[src/rtl/cla_sub16_pipe.sv]
// cla_sub16_pipe: four-stage pipelined 16-bit subtractor, D = ADD_1 - ADD_2 - BIN.
// Each stage resolves one 4-bit slice with generate/propagate lookahead on
// ADD_1 and ~ADD_2; the borrow is registered between stages. Valid/ready
// handshake on both sides, one result per cycle, stalls under backpressure.
// Optional feature macro: SUB_SAT_EN (clamp D on signed overflow).
module cla_sub16_pipe (
    input  logic        clk,
    input  logic        rst,
    input  logic        in_valid,
    output logic        in_ready,
    input  logic [15:0] ADD_1,
    input  logic [15:0] ADD_2,
    input  logic        BIN,
    output logic        out_valid,
    input  logic        out_ready,
    output logic [15:0] D,
    output logic        B_OUT,
    output logic        OVF
);

    // Item state carried by stages 0..2. The borrow is kept (not the carry)
    // so a zeroed register reads as "no borrow".
    typedef struct packed {
        logic        valid;
        logic        borrow;
        logic [15:0] res;
        logic [15:0] a;
        logic [15:0] b;
        logic        sign_a;
        logic        sign_b;
    } stage_t;

    stage_t      st   [3];
    stage_t      prev [3];
    stage_t      nxt  [3];

    // Final stage holds only what the output needs.
    logic        v3;
    logic        borrow3;
    logic [15:0] res3;
    logic        ovf3;

    logic        load0;
    logic        load1;
    logic        load2;
    logic        load3;
    logic [2:0]  load_lo;

    logic [4:0]  sum3;
    logic [15:0] res3_nxt;
    logic        ovf3_nxt;

    // 4-bit carry lookahead: returns {carry_out, sum[3:0]}
    function automatic logic [4:0] cla4(input logic [3:0] a, input logic [3:0] b,
                                        input logic cin);
        logic [3:0] g;
        logic [3:0] p;
        logic [4:0] c;
        g    = a & b;
        p    = a ^ b;
        c[0] = cin;
        c[1] = g[0] | (p[0] & c[0]);
        c[2] = g[1] | (p[1] & g[0]) | (p[1] & p[0] & c[0]);
        c[3] = g[2] | (p[2] & g[1]) | (p[2] & p[1] & g[0])
             | (p[2] & p[1] & p[0] & c[0]);
        c[4] = g[3] | (p[3] & g[2]) | (p[3] & p[2] & g[1])
             | (p[3] & p[2] & p[1] & g[0]) | (p[3] & p[2] & p[1] & p[0] & c[0]);
        return {c[4], p ^ c[3:0]};
    endfunction

    // Stage advance chain: a stage loads when empty or when its occupant moves on.
    always_comb begin
        load3    = !v3 || out_ready;
        load2    = !st[2].valid || load3;
        load1    = !st[1].valid || load2;
        load0    = !st[0].valid || load1;
        load_lo  = {load2, load1, load0};
        in_ready = !rst && load0;
    end

    // Slice computation for stages 0..2; stage 0 takes the operands directly.
    always_comb begin
        logic [4:0] sum;
        sum          = '0;
        prev[0]        = '0;
        prev[0].valid  = in_valid && in_ready;
        prev[0].borrow = BIN;
        prev[0].a      = ADD_1;
        prev[0].b      = ADD_2;
        prev[0].sign_a = ADD_1[15];
        prev[0].sign_b = ADD_2[15];
        prev[1]        = st[0];
        prev[2]        = st[1];
        nxt            = '{default: '0};
        for (int unsigned k = 0; k < 3; k++) begin
            sum                 = cla4(prev[k].a[4*k +: 4], ~prev[k].b[4*k +: 4],
                                       ~prev[k].borrow);
            nxt[k]              = prev[k];
            nxt[k].borrow       = ~sum[4];
            nxt[k].res[4*k +: 4] = sum[3:0];
            // Consumed operand bits are cleared; only the upper slices travel on.
            nxt[k].a[4*k +: 4]  = '0;
            nxt[k].b[4*k +: 4]  = '0;
        end
    end

    // Top slice, overflow detection and optional clamp feeding the output stage.
    always_comb begin
        sum3            = cla4(st[2].a[15:12], ~st[2].b[15:12], ~st[2].borrow);
        res3_nxt        = st[2].res;
        res3_nxt[15:12] = sum3[3:0];
        ovf3_nxt        = (st[2].sign_a != st[2].sign_b) && (res3_nxt[15] != st[2].sign_a);
`ifdef SUB_SAT_EN
        if (ovf3_nxt) begin
            res3_nxt = st[2].sign_a ? 16'h8000 : 16'h7FFF;
        end
`endif
    end

    // Pipeline registers for stages 0..2; data only moves with a valid item.
    always_ff @(posedge clk) begin
        if (rst) begin
            for (int unsigned k = 0; k < 3; k++) begin
                st[k] <= '0;
            end
        end else begin
            for (int unsigned k = 0; k < 3; k++) begin
                if (load_lo[k]) begin
                    if (prev[k].valid) begin
                        st[k] <= nxt[k];
                    end else begin
                        st[k].valid <= 1'b0;
                    end
                end
            end
        end
    end

    // Output stage register; holds its contents while downstream stalls.
    always_ff @(posedge clk) begin
        if (rst) begin
            v3      <= 1'b0;
            borrow3 <= 1'b0;
            res3    <= '0;
            ovf3    <= 1'b0;
        end else if (load3) begin
            v3 <= st[2].valid;
            if (st[2].valid) begin
                borrow3 <= ~sum3[4];
                res3    <= res3_nxt;
                ovf3    <= ovf3_nxt;
            end
        end
    end

    // Outputs come straight from registers.
    always_comb begin
        out_valid = v3;
        D         = res3;
        B_OUT     = borrow3;
        OVF       = ovf3;
    end

endmodule

[config.mk]
export PLATFORM = asap7
export DESIGN_NAME = cla_sub16_pipe
export DESIGN_NICKNAME = d
export VERILOG_FILES = /design/src/rtl/cla_sub16_pipe.sv
export SDC_FILE = /design/constraint.sdc
export NUM_CORES = 1
export LEC_CHECK = 0
export CAP_MARGIN = 20
export CORE_AREA = 3 3 13.5 13.7
export CORNER = TC
export DETAILED_ROUTE_END_ITERATION = 7
export DIE_AREA = 0 0 16.5 16.7
export DONT_BUFFER_PORTS = 1
export PLACE_DENSITY = 0.72
export SETUP_SLACK_MARGIN = 40.0
export SLEW_MARGIN = 20
export SYNTH_ARGS = -nofsm -noshare
export SYNTH_HDL_FRONTEND = slang
export SYNTH_SLANG_ARGS = --single-unit
[constraint.sdc]
# times in ps, capacitances in fF
create_clock -name clk -period 366 [get_ports clk]
set_input_delay 18.3 -clock clk [delete_from_list [all_inputs] [get_ports clk]]
set_output_delay 18.3 -clock clk [all_outputs]
set_load 10 [all_outputs]
# After elaboration in Yosys (flattened, before gate mapping)

Memory sizes are Yosys's and may differ from the RTL's.
Index checks and enable logic that the tools add are counted.

Register bits after elaboration: 19
Memory bits (writable): 156
Input port bits: 37
Output and inout port bits: 20
Logic and storage cells: 186
Memories kept: 1

Memory list:

| name | words | width | rd ports | clocked after memory_dff | write ports | RTL line | RTL |
|---|---|---|---|---|---|---|---|
| st   | 3     | 52    | 3        | 0                        | 3           | 33       | `stage_t st [3];` |

Equal/unequal tests: 2
Mux-type cells: 32
Bitwise gates (word level): 134
Reductions and logical operators: 13

Operators with widths:

| operator          | count |
|---|---|
| $mux 52           | 3 |
| $and 1x1->1       | 64 |
| $or 1x1->1        | 46 |
| $xor 4x4->4       | 8 |
| $mux 1            | 29 |
| $and 4x4->4       | 4 |
| $not 4->4         | 4 |
| $not 1->1         | 8 |
| $logic_not 1->1   | 5 |
| $logic_or 1x1->1  | 4 |
| $logic_and 1x1->1 | 3 |
| $ne 1x1->1        | 2 |
| $reduce_and 2->1  | 1 |

# Logic depth before layout (Yosys ltp)

Gate-level depths: netlist of run 1.

Depth after elaboration: 13
Gate-level depth with buffers: 8
Gate-level depth less buffers: 8

# Least setup slack after synthesis of run 1

Ideal clock, no wire load.

Kind: register to register
Start: memory st[2][30] in the netlist's numbering
End: register res3[15], in the netlist D[15]
Library setup time: 6.8 ps
Arrival time: 268.8 ps
Required time: 359.2 ps
Slack: 90.4 ps
Cell stages (with the launch flop): 9
Path buffers: 0
Clock period less this slack: 275.6 ps
Cells stage by stage: DFFHQNx1 INVx1 FAx1 MAJx2 OAI21x1 INVx1 FAx1 OR3x1 OA211x2

RTL lines:

| item                 | RTL line | RTL |
|---|---|---|
| from (decl)          | 33       |  |
| to (signal assigned) | 150      | `res3 <= res3_nxt;` |
| to (decl)            | 40       | `logic [15:0] res3;` |

# Worst setup path in the final report of run 1

Start: register v3, in the netlist out_valid, read port of st
End: output in_ready

Longest elaborated chain between the ends: 6

Ends and longest elaborated chain:

| item              | RTL line | RTL |
|---|---|---|
| from (decl)       | 38       | `logic v3;` |
| $logic_not 1->1   | 73       | `load3 = !v3 \|\| out_ready;` |
| $logic_or 1x1->1  | 73       |  |
| $logic_or 1x1->1  | 74       | `load2 = !st[2].valid \|\| load3;` |
| $logic_or 1x1->1  | 75       | `load1 = !st[1].valid \|\| load2;` |
| $logic_or 1x1->1  | 76       | `load0 = !st[0].valid \|\| load1;` |
| $logic_and 1x1->1 | 78       | `in_ready = !rst && load0;` |
| to (decl)         | 10       | `output logic in_ready,` |

Every way passes these cells.

==> results of run 1 <==
-- kinds of logic (layout without fill, tap and decap cells) --
group	Yosys count	count (layout)	share of synthesized area, %
adders and majority gates	17	17	5.03
and+or+nand+nor	77	77	12.0
DFF	97	97	48.1
buffers and inverters	78	166	8.21
AOI/OAI and AO/OA	108	108	23.9
xor gates and xnor gates	10	10	2.73
-- worst max-delay path by stage --
stage | endpoint | slack [ps] | cells after the start | from
floorplan | D[15] | 90 | 8 | st[2][30]
global route | in_ready | 41 | 3 | out_valid
finish | in_ready | 54 | 3 | out_valid
CTS | in_ready | 50 | 3 | out_valid
global placement | st[1][50] | 79 | 4 | out_valid
detailed placement | st[1][50] | 75 | 4 | out_valid
-- state kept, by name, summed over array words and instances, names as in the netlist --
register	cells
B_OUT	1
OVF	1
out_valid	1
st	78
D	16
-- worst max-delay path, stage by stage, from the launching register on --
cell      delay, ps
DFFHQNx1         80
OR4x1            69
NOR2x1           25
NOR2x1           48
-- what timing repair did --
action,4_1_cts,5_1_grt
hold buffers,91,1
setup buffers,0,0
endpoints found under the hold margin,55,1
setup endpoints to repair,0,0
resized for setup,0,0
-- cells in the final DEF, fill, tap and decap left out, drive strengths merged --
master / n
BUF: 113
DFFHQN: 97
INV: 53
NAND2: 49
OA211: 47
OAI22: 43
NOR2: 11
FA: 10
XNOR2: 9
MAJ: 7
AO21: 5
OA21: 4
OR4: 3
AND2: 3
OR2: 3
OAI21: 2
OR3: 2
AO221: 2
NAND3: 2
AOI211: 2
AO211: 2
NOR3: 1
OR5: 1
AOI21: 1
AND4: 1
AND5: 1
XOR2: 1
-- routing by layer --
layer	global-route usage, %	vias to the layer above	part of all wire (%)
M7	0	-	0
M6	0	0	0
M5	1.81	0	4.6
M4	3.16	32	13
M3	8.19	164	44
M2	10.2	1999	39
M1	-	1466	-
-- cell type report --
| cell class | count | area (um^2) |
|---|---|---|
| fillers | 526 | 40.0 |
| flip-flops and latches | 97 | 28.3 |
| multi-input cells | 212 | 25.7 |
| repair buffers | 99 | 7.61 |
| inverters | 52 | 2.27 |
| well taps | 76 | 2.22 |
| clock buffers | 14 | 1.37 |
| clock inverters | 1 | 0.0729 |
-- stage by stage --
| step | power (W) | setup WS, ps | instances |
|---|---|---|---|
| after floorplan | 0.000426 | 90.4 | 387 |
| after global placement | 0.000428 | 78.9 | 444 |
| after detailed placement | 0.000429 | 74.8 | 444 |
| after CTS | 0.000595 | 49.9 | 550 |
| after global routing | 0.000611 | 41.0 | 551 |
| final | 0.000594 | 54.3 | 551 |
-- power groups by stage --
stage	registers [W]	logic (W)	clock network [W]
3_5_place_dp	0.000356	0.0000735	0
2_1_floorplan	0.000354	0.0000721	0
6_report	0.000341	0.0000935	0.000159
5_1_grt	0.000342	0.0000983	0.000170
3_3_place_gp	0.000356	0.0000728	0
4_1_cts	0.000341	0.0000931	0.000160
==> results.yml, run 1 <==
status:
  outcome: "finished, final reports clean"
sta:
  clock_skew_ps: 7.43
  maxSlewViolCount: 0
  finalCritPeriodShare_pct: 85.2
  finalHoldViolCount: 0
  fin_hold_ws_ps: 3.19
  slew_headroom_pct: 54.4
  rsz0062_at_grt: "no"
  setup_viol: 0
  finalSetupTns_ps: 0
  max_freq_ghz: 3.21
  min_period_ps: 312
  worstMarginPinSlew_ps: 146
synth:
  yosysTopAreaCellShare_pct: 48.1
  yosysWarnings: 1
  yosysMostFrequentCell: "DFFHQNx1"
  synth.distinct_cells: 29
  synthTopCellsByArea: "DFFHQNx1 (48%), OAI22x1 (11%), OA211x2 (9.3%), NAND2x1 (7.3%), INVx1 (3.9%)"
  netlist_area_um2: 58.8
  avgSynthCellArea_um2: 0.152
  synth_seq_cells: 97
  synthArstFlopShare_pct: 0
  syn_nets: 434
  synth_seq_area_share_pct: 48.1
  yosysTopAreaCell: "DFFHQNx1"
  synth_common_cells: "DFFHQNx1 (97), INVx1 (52), NAND2x1 (49), OA211x2 (47), OAI22x1 (43)"
  ys.flop_type: "DFFHQNx1"
  syn_inst: 387
power:
  pwr-share-comb_pct: 15.8
  p_seq_share_pct: 57.5
  p_switching_w: 0.000158
  switching_share_pct: 26.7
  leakagePower_nw: 55.0
  power.density_nw_per_um2: 8790
  p_int_w: 0.000435
  clkPwrFrac_pct: 26.7
  ir_worst_vdd_mv: 2.99
grt:
  grt_overflow: 0
  first_global_vias: 3451
  grt_use_total_pct: 4.73
  grt_pass1_wl_mm: 1.70
  grt_max_degree: 59
cts:
  cts_tree: "done"
  htreeDepth: 3
  cts_max_path_buffers: 2
  cts_buffers: 9
  clockRootBuffer: "BUFx2"
  clk_pin_slew_worst_paths_ps: 45
  clkSinkCount: 97
  insertion_delay_ps: 67
floorplanning:
  die_h_um: 16.7
  initial_core_util_pct: 54.7
  die_x_um: 16.5
  core_area_um2: 107
  rows: 38
  die_area_um2: 276
  num_io_pins: 57
layout:
  drive_gt1_share_pct: 40.0
  final_net_count: 518
  fin_util_pct: 62.8
  antenna_cells: 0
  area_delta_synth_final_pct: 14.8
  design_area_um2: 67.5
detailed_routing:
  ant_nets: 0
  drt_iter0_drc: 99
  vias: 3661
  wl_mm: 1.06
  vias_per_cell: 6.64
  route.m3.wl_um: 461
  wl_m4_um: 133
  wl_m2_um: 414
  firstDrtPassIters: 4
  wl_per_cell_um: 1.92
  route.detailed.drc: 0
min_path:
  hold_class: "input pin to flop"
  min_to: "OVF"
  hp-start: "rst"
  hold_depth: 3
critical_path:
  critPathMaxFanout: 6
  crit_path_end_kind: "output pin"
  reg2reg_depth: 5
  start_kind: "flop"
  reg2reg_from: "out_valid"
  r2r-end: "st[0][31]"
  crit_type: "flop to output pin"
  crit_arrival_ps: 293
  crit_required_ps: 348
  reg2reg_slack_ps: 56
job:
  cap_violations: 0
placement:
  io_buffers: 0
  gp_congestion: 0.520
  dp_hpwl_um: 732
  placed_cell_area_um2: 59.4
Note: power is estimated with default switching activity, not from simulation.
==> run 2: changes to the inputs <==
--- a/config.mk
+++ b/config.mk
@@ -11,6 +11,7 @@
 export DETAILED_ROUTE_END_ITERATION = 7
 export DIE_AREA = 0 0 16.5 16.7
 export DONT_BUFFER_PORTS = 1
+export GPL_TIMING_DRIVEN = 0
 export PLACE_DENSITY = 0.72
 export SETUP_SLACK_MARGIN = 40.0
 export SLEW_MARGIN = 20
==> run 2 against run 1 <==
Net effect:
- final cell count increased by 6.5%
- power grew 7.2%
- critical path depth grew 1
- worst hold slack improved by 1.5 ps
- sequential cell count did not move
- worst setup slack better by 4.6 ps
- count of clock-buffer cells in the layout decreased by 1
- cell area up 4.9%
- largest power group unchanged
==> results.yml, run 2 (same netlist as run 1, synthesis figures left out) <==
layout:
  final_net_count: 553
  drive_gt1_share_pct: 44.2
  area_delta_synth_final_pct: 20.4
  final_cell_mix: "BUFx2 (130), DFFHQNx1 (97), INVx1 (52)"
  regMostFlops: "st"
  largest_reg_flops: 78
  layout_commonest_cell: "BUFx2"
  fillers: 510
  design_area_um2: 70.8
  antenna_cells: 0
  seq_area_um2: 28.3
  multiInputGateArea_um2: 25.7
floorplanning:
  die_area_um2: 276
  die_h_um: 16.7
  core_area_um2: 107
  initial_core_util_pct: 54.7
  rows: 38
  num_io_pins: 57
  die_x_um: 16.5
min_path:
  hold_class: "input pin to flop"
detailed_routing:
  route.detailed.drc: 0
  wl_m4_um: 149
  wl_mm: 1.16
  route.m3.wl_um: 542
  vias_per_cell: 6.47
  firstDrtPassIters: 4
  wl_per_cell_um: 1.98
  vias: 3798
  ant_nets: 0
  wl_m2_um: 412
  drt_iter0_drc: 86
job:
  cap_violations: 0
placement:
  post-place-ws_ps: 78.9
  dp_hpwl_um: 823
  gp_congestion: 0.521
  io_buffers: 0
  placed_cell_area_um2: 61.0
sta:
  clock_skew_ps: 8.25
  setup_viol: 0
  min_period_ps: 307
  max_freq_ghz: 3.26
  setup_ws_ps: 58.9
  finalCritPeriodShare_pct: 83.9
  worstMarginPinSlew_ps: 106
  finalHoldViolCount: 0
  finalSetupTns_ps: 0
  maxSlewViolCount: 0
  rsz0062_at_grt: "no"
  slew_headroom_pct: 67.0
critical_path:
  crit_top_cell: "NOR2x1"
  critPathMaxFanout: 6
  crit_type: "flop to output pin"
  crit_required_ps: 348
  cpPeakStageDelay_ps: 81
  start_kind: "flop"
  worstPathCellList: "OR4x1, BUFx6f, NOR2x1, NOR2x1"
  crit_path_end_kind: "output pin"
  slowest_stage: "DFFHQNx1"
  crit_arrival_ps: 289
status:
  outcome: "finished, final reports clean"
grt:
  grt_use_total_pct: 4.98
  first_global_vias: 3632
  grt_overflow: 0
  grt_pass1_wl_mm: 1.77
  grt_max_degree: 17
power:
  fin_total_pwr_w: 0.000636
  power.density_nw_per_um2: 8990
  ir_worst_vdd_mv: 3.60
  leakagePower_nw: 59.2
cts:
  cts_buffers: 9
  postCtsSetupRepairBufs: 0
  cts_tree: "done"
  clockRootBuffer: "BUFx2"
  clk_pin_slew_worst_paths_ps: 50
  cts_max_path_buffers: 2
  clkSinkCount: 97
  cts_hold_buffers: 93
  htreeDepth: 3
  cts-resized-gates: 0
  insertion_delay_ps: 71
## run 2: power breakdown
| group | internal, W | leakage (nW) | switching, W | total, W |
|---|---|---|---|---|
| registers | 0.000328 | 21.6 | 0.0000130 | 0.000341 |
| clock network | 0.0000847 | 2.46 | 0.000108 | 0.000193 |
| logic | 0.0000511 | 35.1 | 0.0000511 | 0.000102 |
| total | 0.000464 | 59.2 | 0.000172 | 0.000636 |
## run 2: path summary, 6_finish.rpt
kind,end,slack (ps),start,cells past startpoint
setup / recovery,in_ready,59,out_valid,4
setup reg to reg,st[0][22],66,out_valid,7
hold reg to reg,st[1][36],48,st[0][36],1
hold / removal,st[0][28],5,ADD_1[10],4
## run 2: final cells by class
cell class / count / share of cell area [%]
plain buffers: 26 / 3.60
clock buffers: 13 / 2.29
clock inverters: 3 / 0.432
inverters: 52 / 3.21
multi-input cells: 212 / 36.3
flip-flops and latches: 97 / 39.9
well taps: 76 / 3.13
repair buffers: 108 / 11.1
## run 2: per-stage QoR
stage | hold WS (ps) | instances | util, %
2_1_floorplan | 29.2 | 387 | -
3_3_place_gp | 29.9 | 463 | 56.8
3_5_place_dp | 30.1 | 463 | 56.8
4_1_cts | 1.04 | 572 | 64.9
5_1_grt | -0.424 | 587 | 65.9
6_report | 4.68 | 587 | 65.9
## run 2: routing by layer
metal / GRT usage [%] / share of wire, % / vias up
M1: - / - / 1536
M2: 9.93 / 35 / 2059
M3: 9.34 / 47 / 166
M4: 3.06 / 13 / 37
M5: 2.12 / 5.0 / 0
M6: 0 / 0 / 0
M7: 0 / 0 / -
## run 2: worst max-delay path: cells and delay by family, from the launching register on
| kind | cells | cell delay, ps |
|---|---|---|
| simple gates | 3 | 110 |
| buf+inv | 1 | 24 |
| flops | 1 | 81 |
==> run 3: changes to the inputs <==
==> constraint.sdc (replaced) <==
# times in ps, capacitances in fF
create_clock -name clk -period 285 [get_ports clk]
set_input_delay 14.25 -clock clk [delete_from_list [all_inputs] [get_ports clk]]
set_output_delay 14.25 -clock clk [all_outputs]
set_load 10 [all_outputs]
==> run 3 against run 2 <==
Net effect:
- clock power rose by 45%
- critical path depth rose by 4
- largest cell class unchanged
- clock skew rose by 0.18 ps
- final cell count rose by 8.9%
- routed wire length rose by 22%
- worst setup slack got worse by 51 ps
- sequential cell count did not move
- utilization rose by 8.6 points
- power rose by 39%
- first-iteration DRC count rose by 53%
- register-to-register slack got worse by 58 ps
- sequential power rose by 29%
==> results.yml, run 3 (same netlist as run 1, synthesis figures left out) <==
status:
  outcome: "finished, final reports clean"
floorplanning:
  core_area_um2: 107
  die_h_um: 16.7
  initial_core_util_pct: 54.7
  num_io_pins: 57
  rows: 38
  die_area_um2: 276
  die_x_um: 16.5
power:
  leakagePower_nw: 74.3
  power.density_nw_per_um2: 11000
  ir_worst_vdd_mv: 4.72
  fin_total_pwr_w: 0.000884
cts:
  clk_pin_slew_worst_paths_ps: 48
  clkSinkCount: 97
  clockRootBuffer: "BUFx2"
  cts_buffers: 9
  cts_max_path_buffers: 2
  insertion_delay_ps: 73
  cts_tree: "done"
  htreeDepth: 3
sta:
  slew_headroom_pct: 66.9
  min_period_ps: 277
  setup_viol: 0
  worstMarginPinSlew_ps: 106
  finalCritPeriodShare_pct: 97.2
  finalHoldViolCount: 0
  max_freq_ghz: 3.61
  maxSlewViolCount: 0
  clock_skew_ps: 8.43
  rsz0062_at_grt: "yes"
critical_path:
  crit_arrival_ps: 348
  crit_type: "flop to flop"
  critPathMaxFanout: 2
  worstPathCellList: "INVx1, FAx1, MAJx2, OAI21x1, INVx2, FAx1, OR3x1, OA211x2"
  worst-path-buf-inv: 2
  slowest_stage: "DFFHQNx1"
  start_kind: "flop"
  startpoint: "st[2][30]"
  cp_top_family: "adder cells"
  crit_path_end_kind: "flop"
  crit_top_cell: "FAx1"
  cpPeakStageDelay_ps: 62
  crit_required_ps: 356
  reg2reg_from: "st[2][30]"
layout:
  regMostFlops: "st"
  largest_reg_flops: 78
  finalNonFillerCells: 639
  final_net_count: 605
  drive_gt1_share_pct: 52.6
  final_cell_mix: "BUFx2 (139), DFFHQNx1 (96), INVx1 (48)"
  antenna_cells: 0
  area_delta_synth_final_pct: 36.1
  layout_commonest_cell: "BUFx2"
detailed_routing:
  drt_iter0_drc: 132
  wl_mm: 1.42
  ant_nets: 0
  wl_m4_um: 164
  wl_per_cell_um: 2.22
  wl_m2_um: 472
  vias_per_cell: 6.66
  route.detailed.drc: 0
  firstDrtPassIters: 3
  route.m3.wl_um: 714
  vias: 4254
placement:
  io_buffers: 0
  placed_cells: 463
  gp_congestion: 0.520
  dp_hpwl_um: 831
grt:
  grt_use_total_pct: 5.52
  grt_pass1_wl_mm: 1.94
  grt_max_degree: 17
  first_global_vias: 3789
  grt_overflow: 0
job:
  cap_violations: 0
min_path:
  hp-start: "ADD_2[1]"
  hold_class: "input pin to flop"
## run 3: cell count changes in the layout (fill, tap and decap cells not counted), sizes merged
cell / delta
BUF: +52
## run 3: report_power, final
part | total, W | internal (W) | switching [W]
logic | 0.000165 | 0.0000889 | 0.0000758
clock network | 0.000279 | 0.000136 | 0.000143
registers | 0.000439 | 0.000421 | 0.0000179
## run 3: layout make-up
type                    count  area, um^2
inverters                  52        2.33
clock buffers              13        1.94
plain buffers              26        3.98
fillers                   433        27.5
well taps                  76        2.22
flip-flops and latches     97        28.3
clock inverters             3       0.262
repair buffers            160        14.3
multi-input cells         212        26.7
## run 3: repair_timing
action,CTS,global route
gates cloned,5,4
endpoints found under the setup margin,74,81
resized for setup,37,46
setup buffers,18,14
pin swaps,7,12
hold buffers,101,18
endpoints found under the hold margin,37,18
## run 3: path summary, 6_finish.rpt
check / end / slack, ps / cells after the start
worst max-delay path: D[15] / 8 / 8
worst min-delay path: st[0][35] / 4 / 5
worst max register to register: D[15] / 8 / 8
worst min register to register: st[1][36] / 49 / 1
## run 3: stage by stage
| stage | cell area (um^2) | setup TNS (ps) | utilization (%) | hold WS (ps) | setup slack [ps] |
|---|---|---|---|---|---|
| 2_1_floorplan | 58.8 | 0 | - | 25.1 | 15.9 |
| 6_report | 80.0 | 0 | 74.5 | 4.25 | 8.10 |
| 5_1_grt | 80.0 | -2.23 | 74.5 | 0.150 | -2.23 |
| 4_1_cts | 74.5 | 0 | 69.3 | -1.36 | 4.02 |
| 3_3_place_gp | 61.0 | 0 | 56.8 | 25.8 | 6.33 |
| 3_5_place_dp | 61.0 | 0 | 56.8 | 25.9 | 4.78 |
## run 3: worst register-to-register path, stage by stage, from the launching register on
cell and delay [ps]:
DFFHQNx1 62, INVx1 17, FAx1 22, MAJx2 35, OAI21x1 17, INVx2 12, FAx1 44, OR3x1 33
OA211x2 35
## run 3: per-layer routing
layer	GRT usage [%]	share of wire [%]	vias up
M7	0	0	-
M4	3.20	12	52
M3	10.9	50	225
M2	10.6	33	2335
M5	2.23	4.9	2
M6	0	0	0
M1	-	-	1640
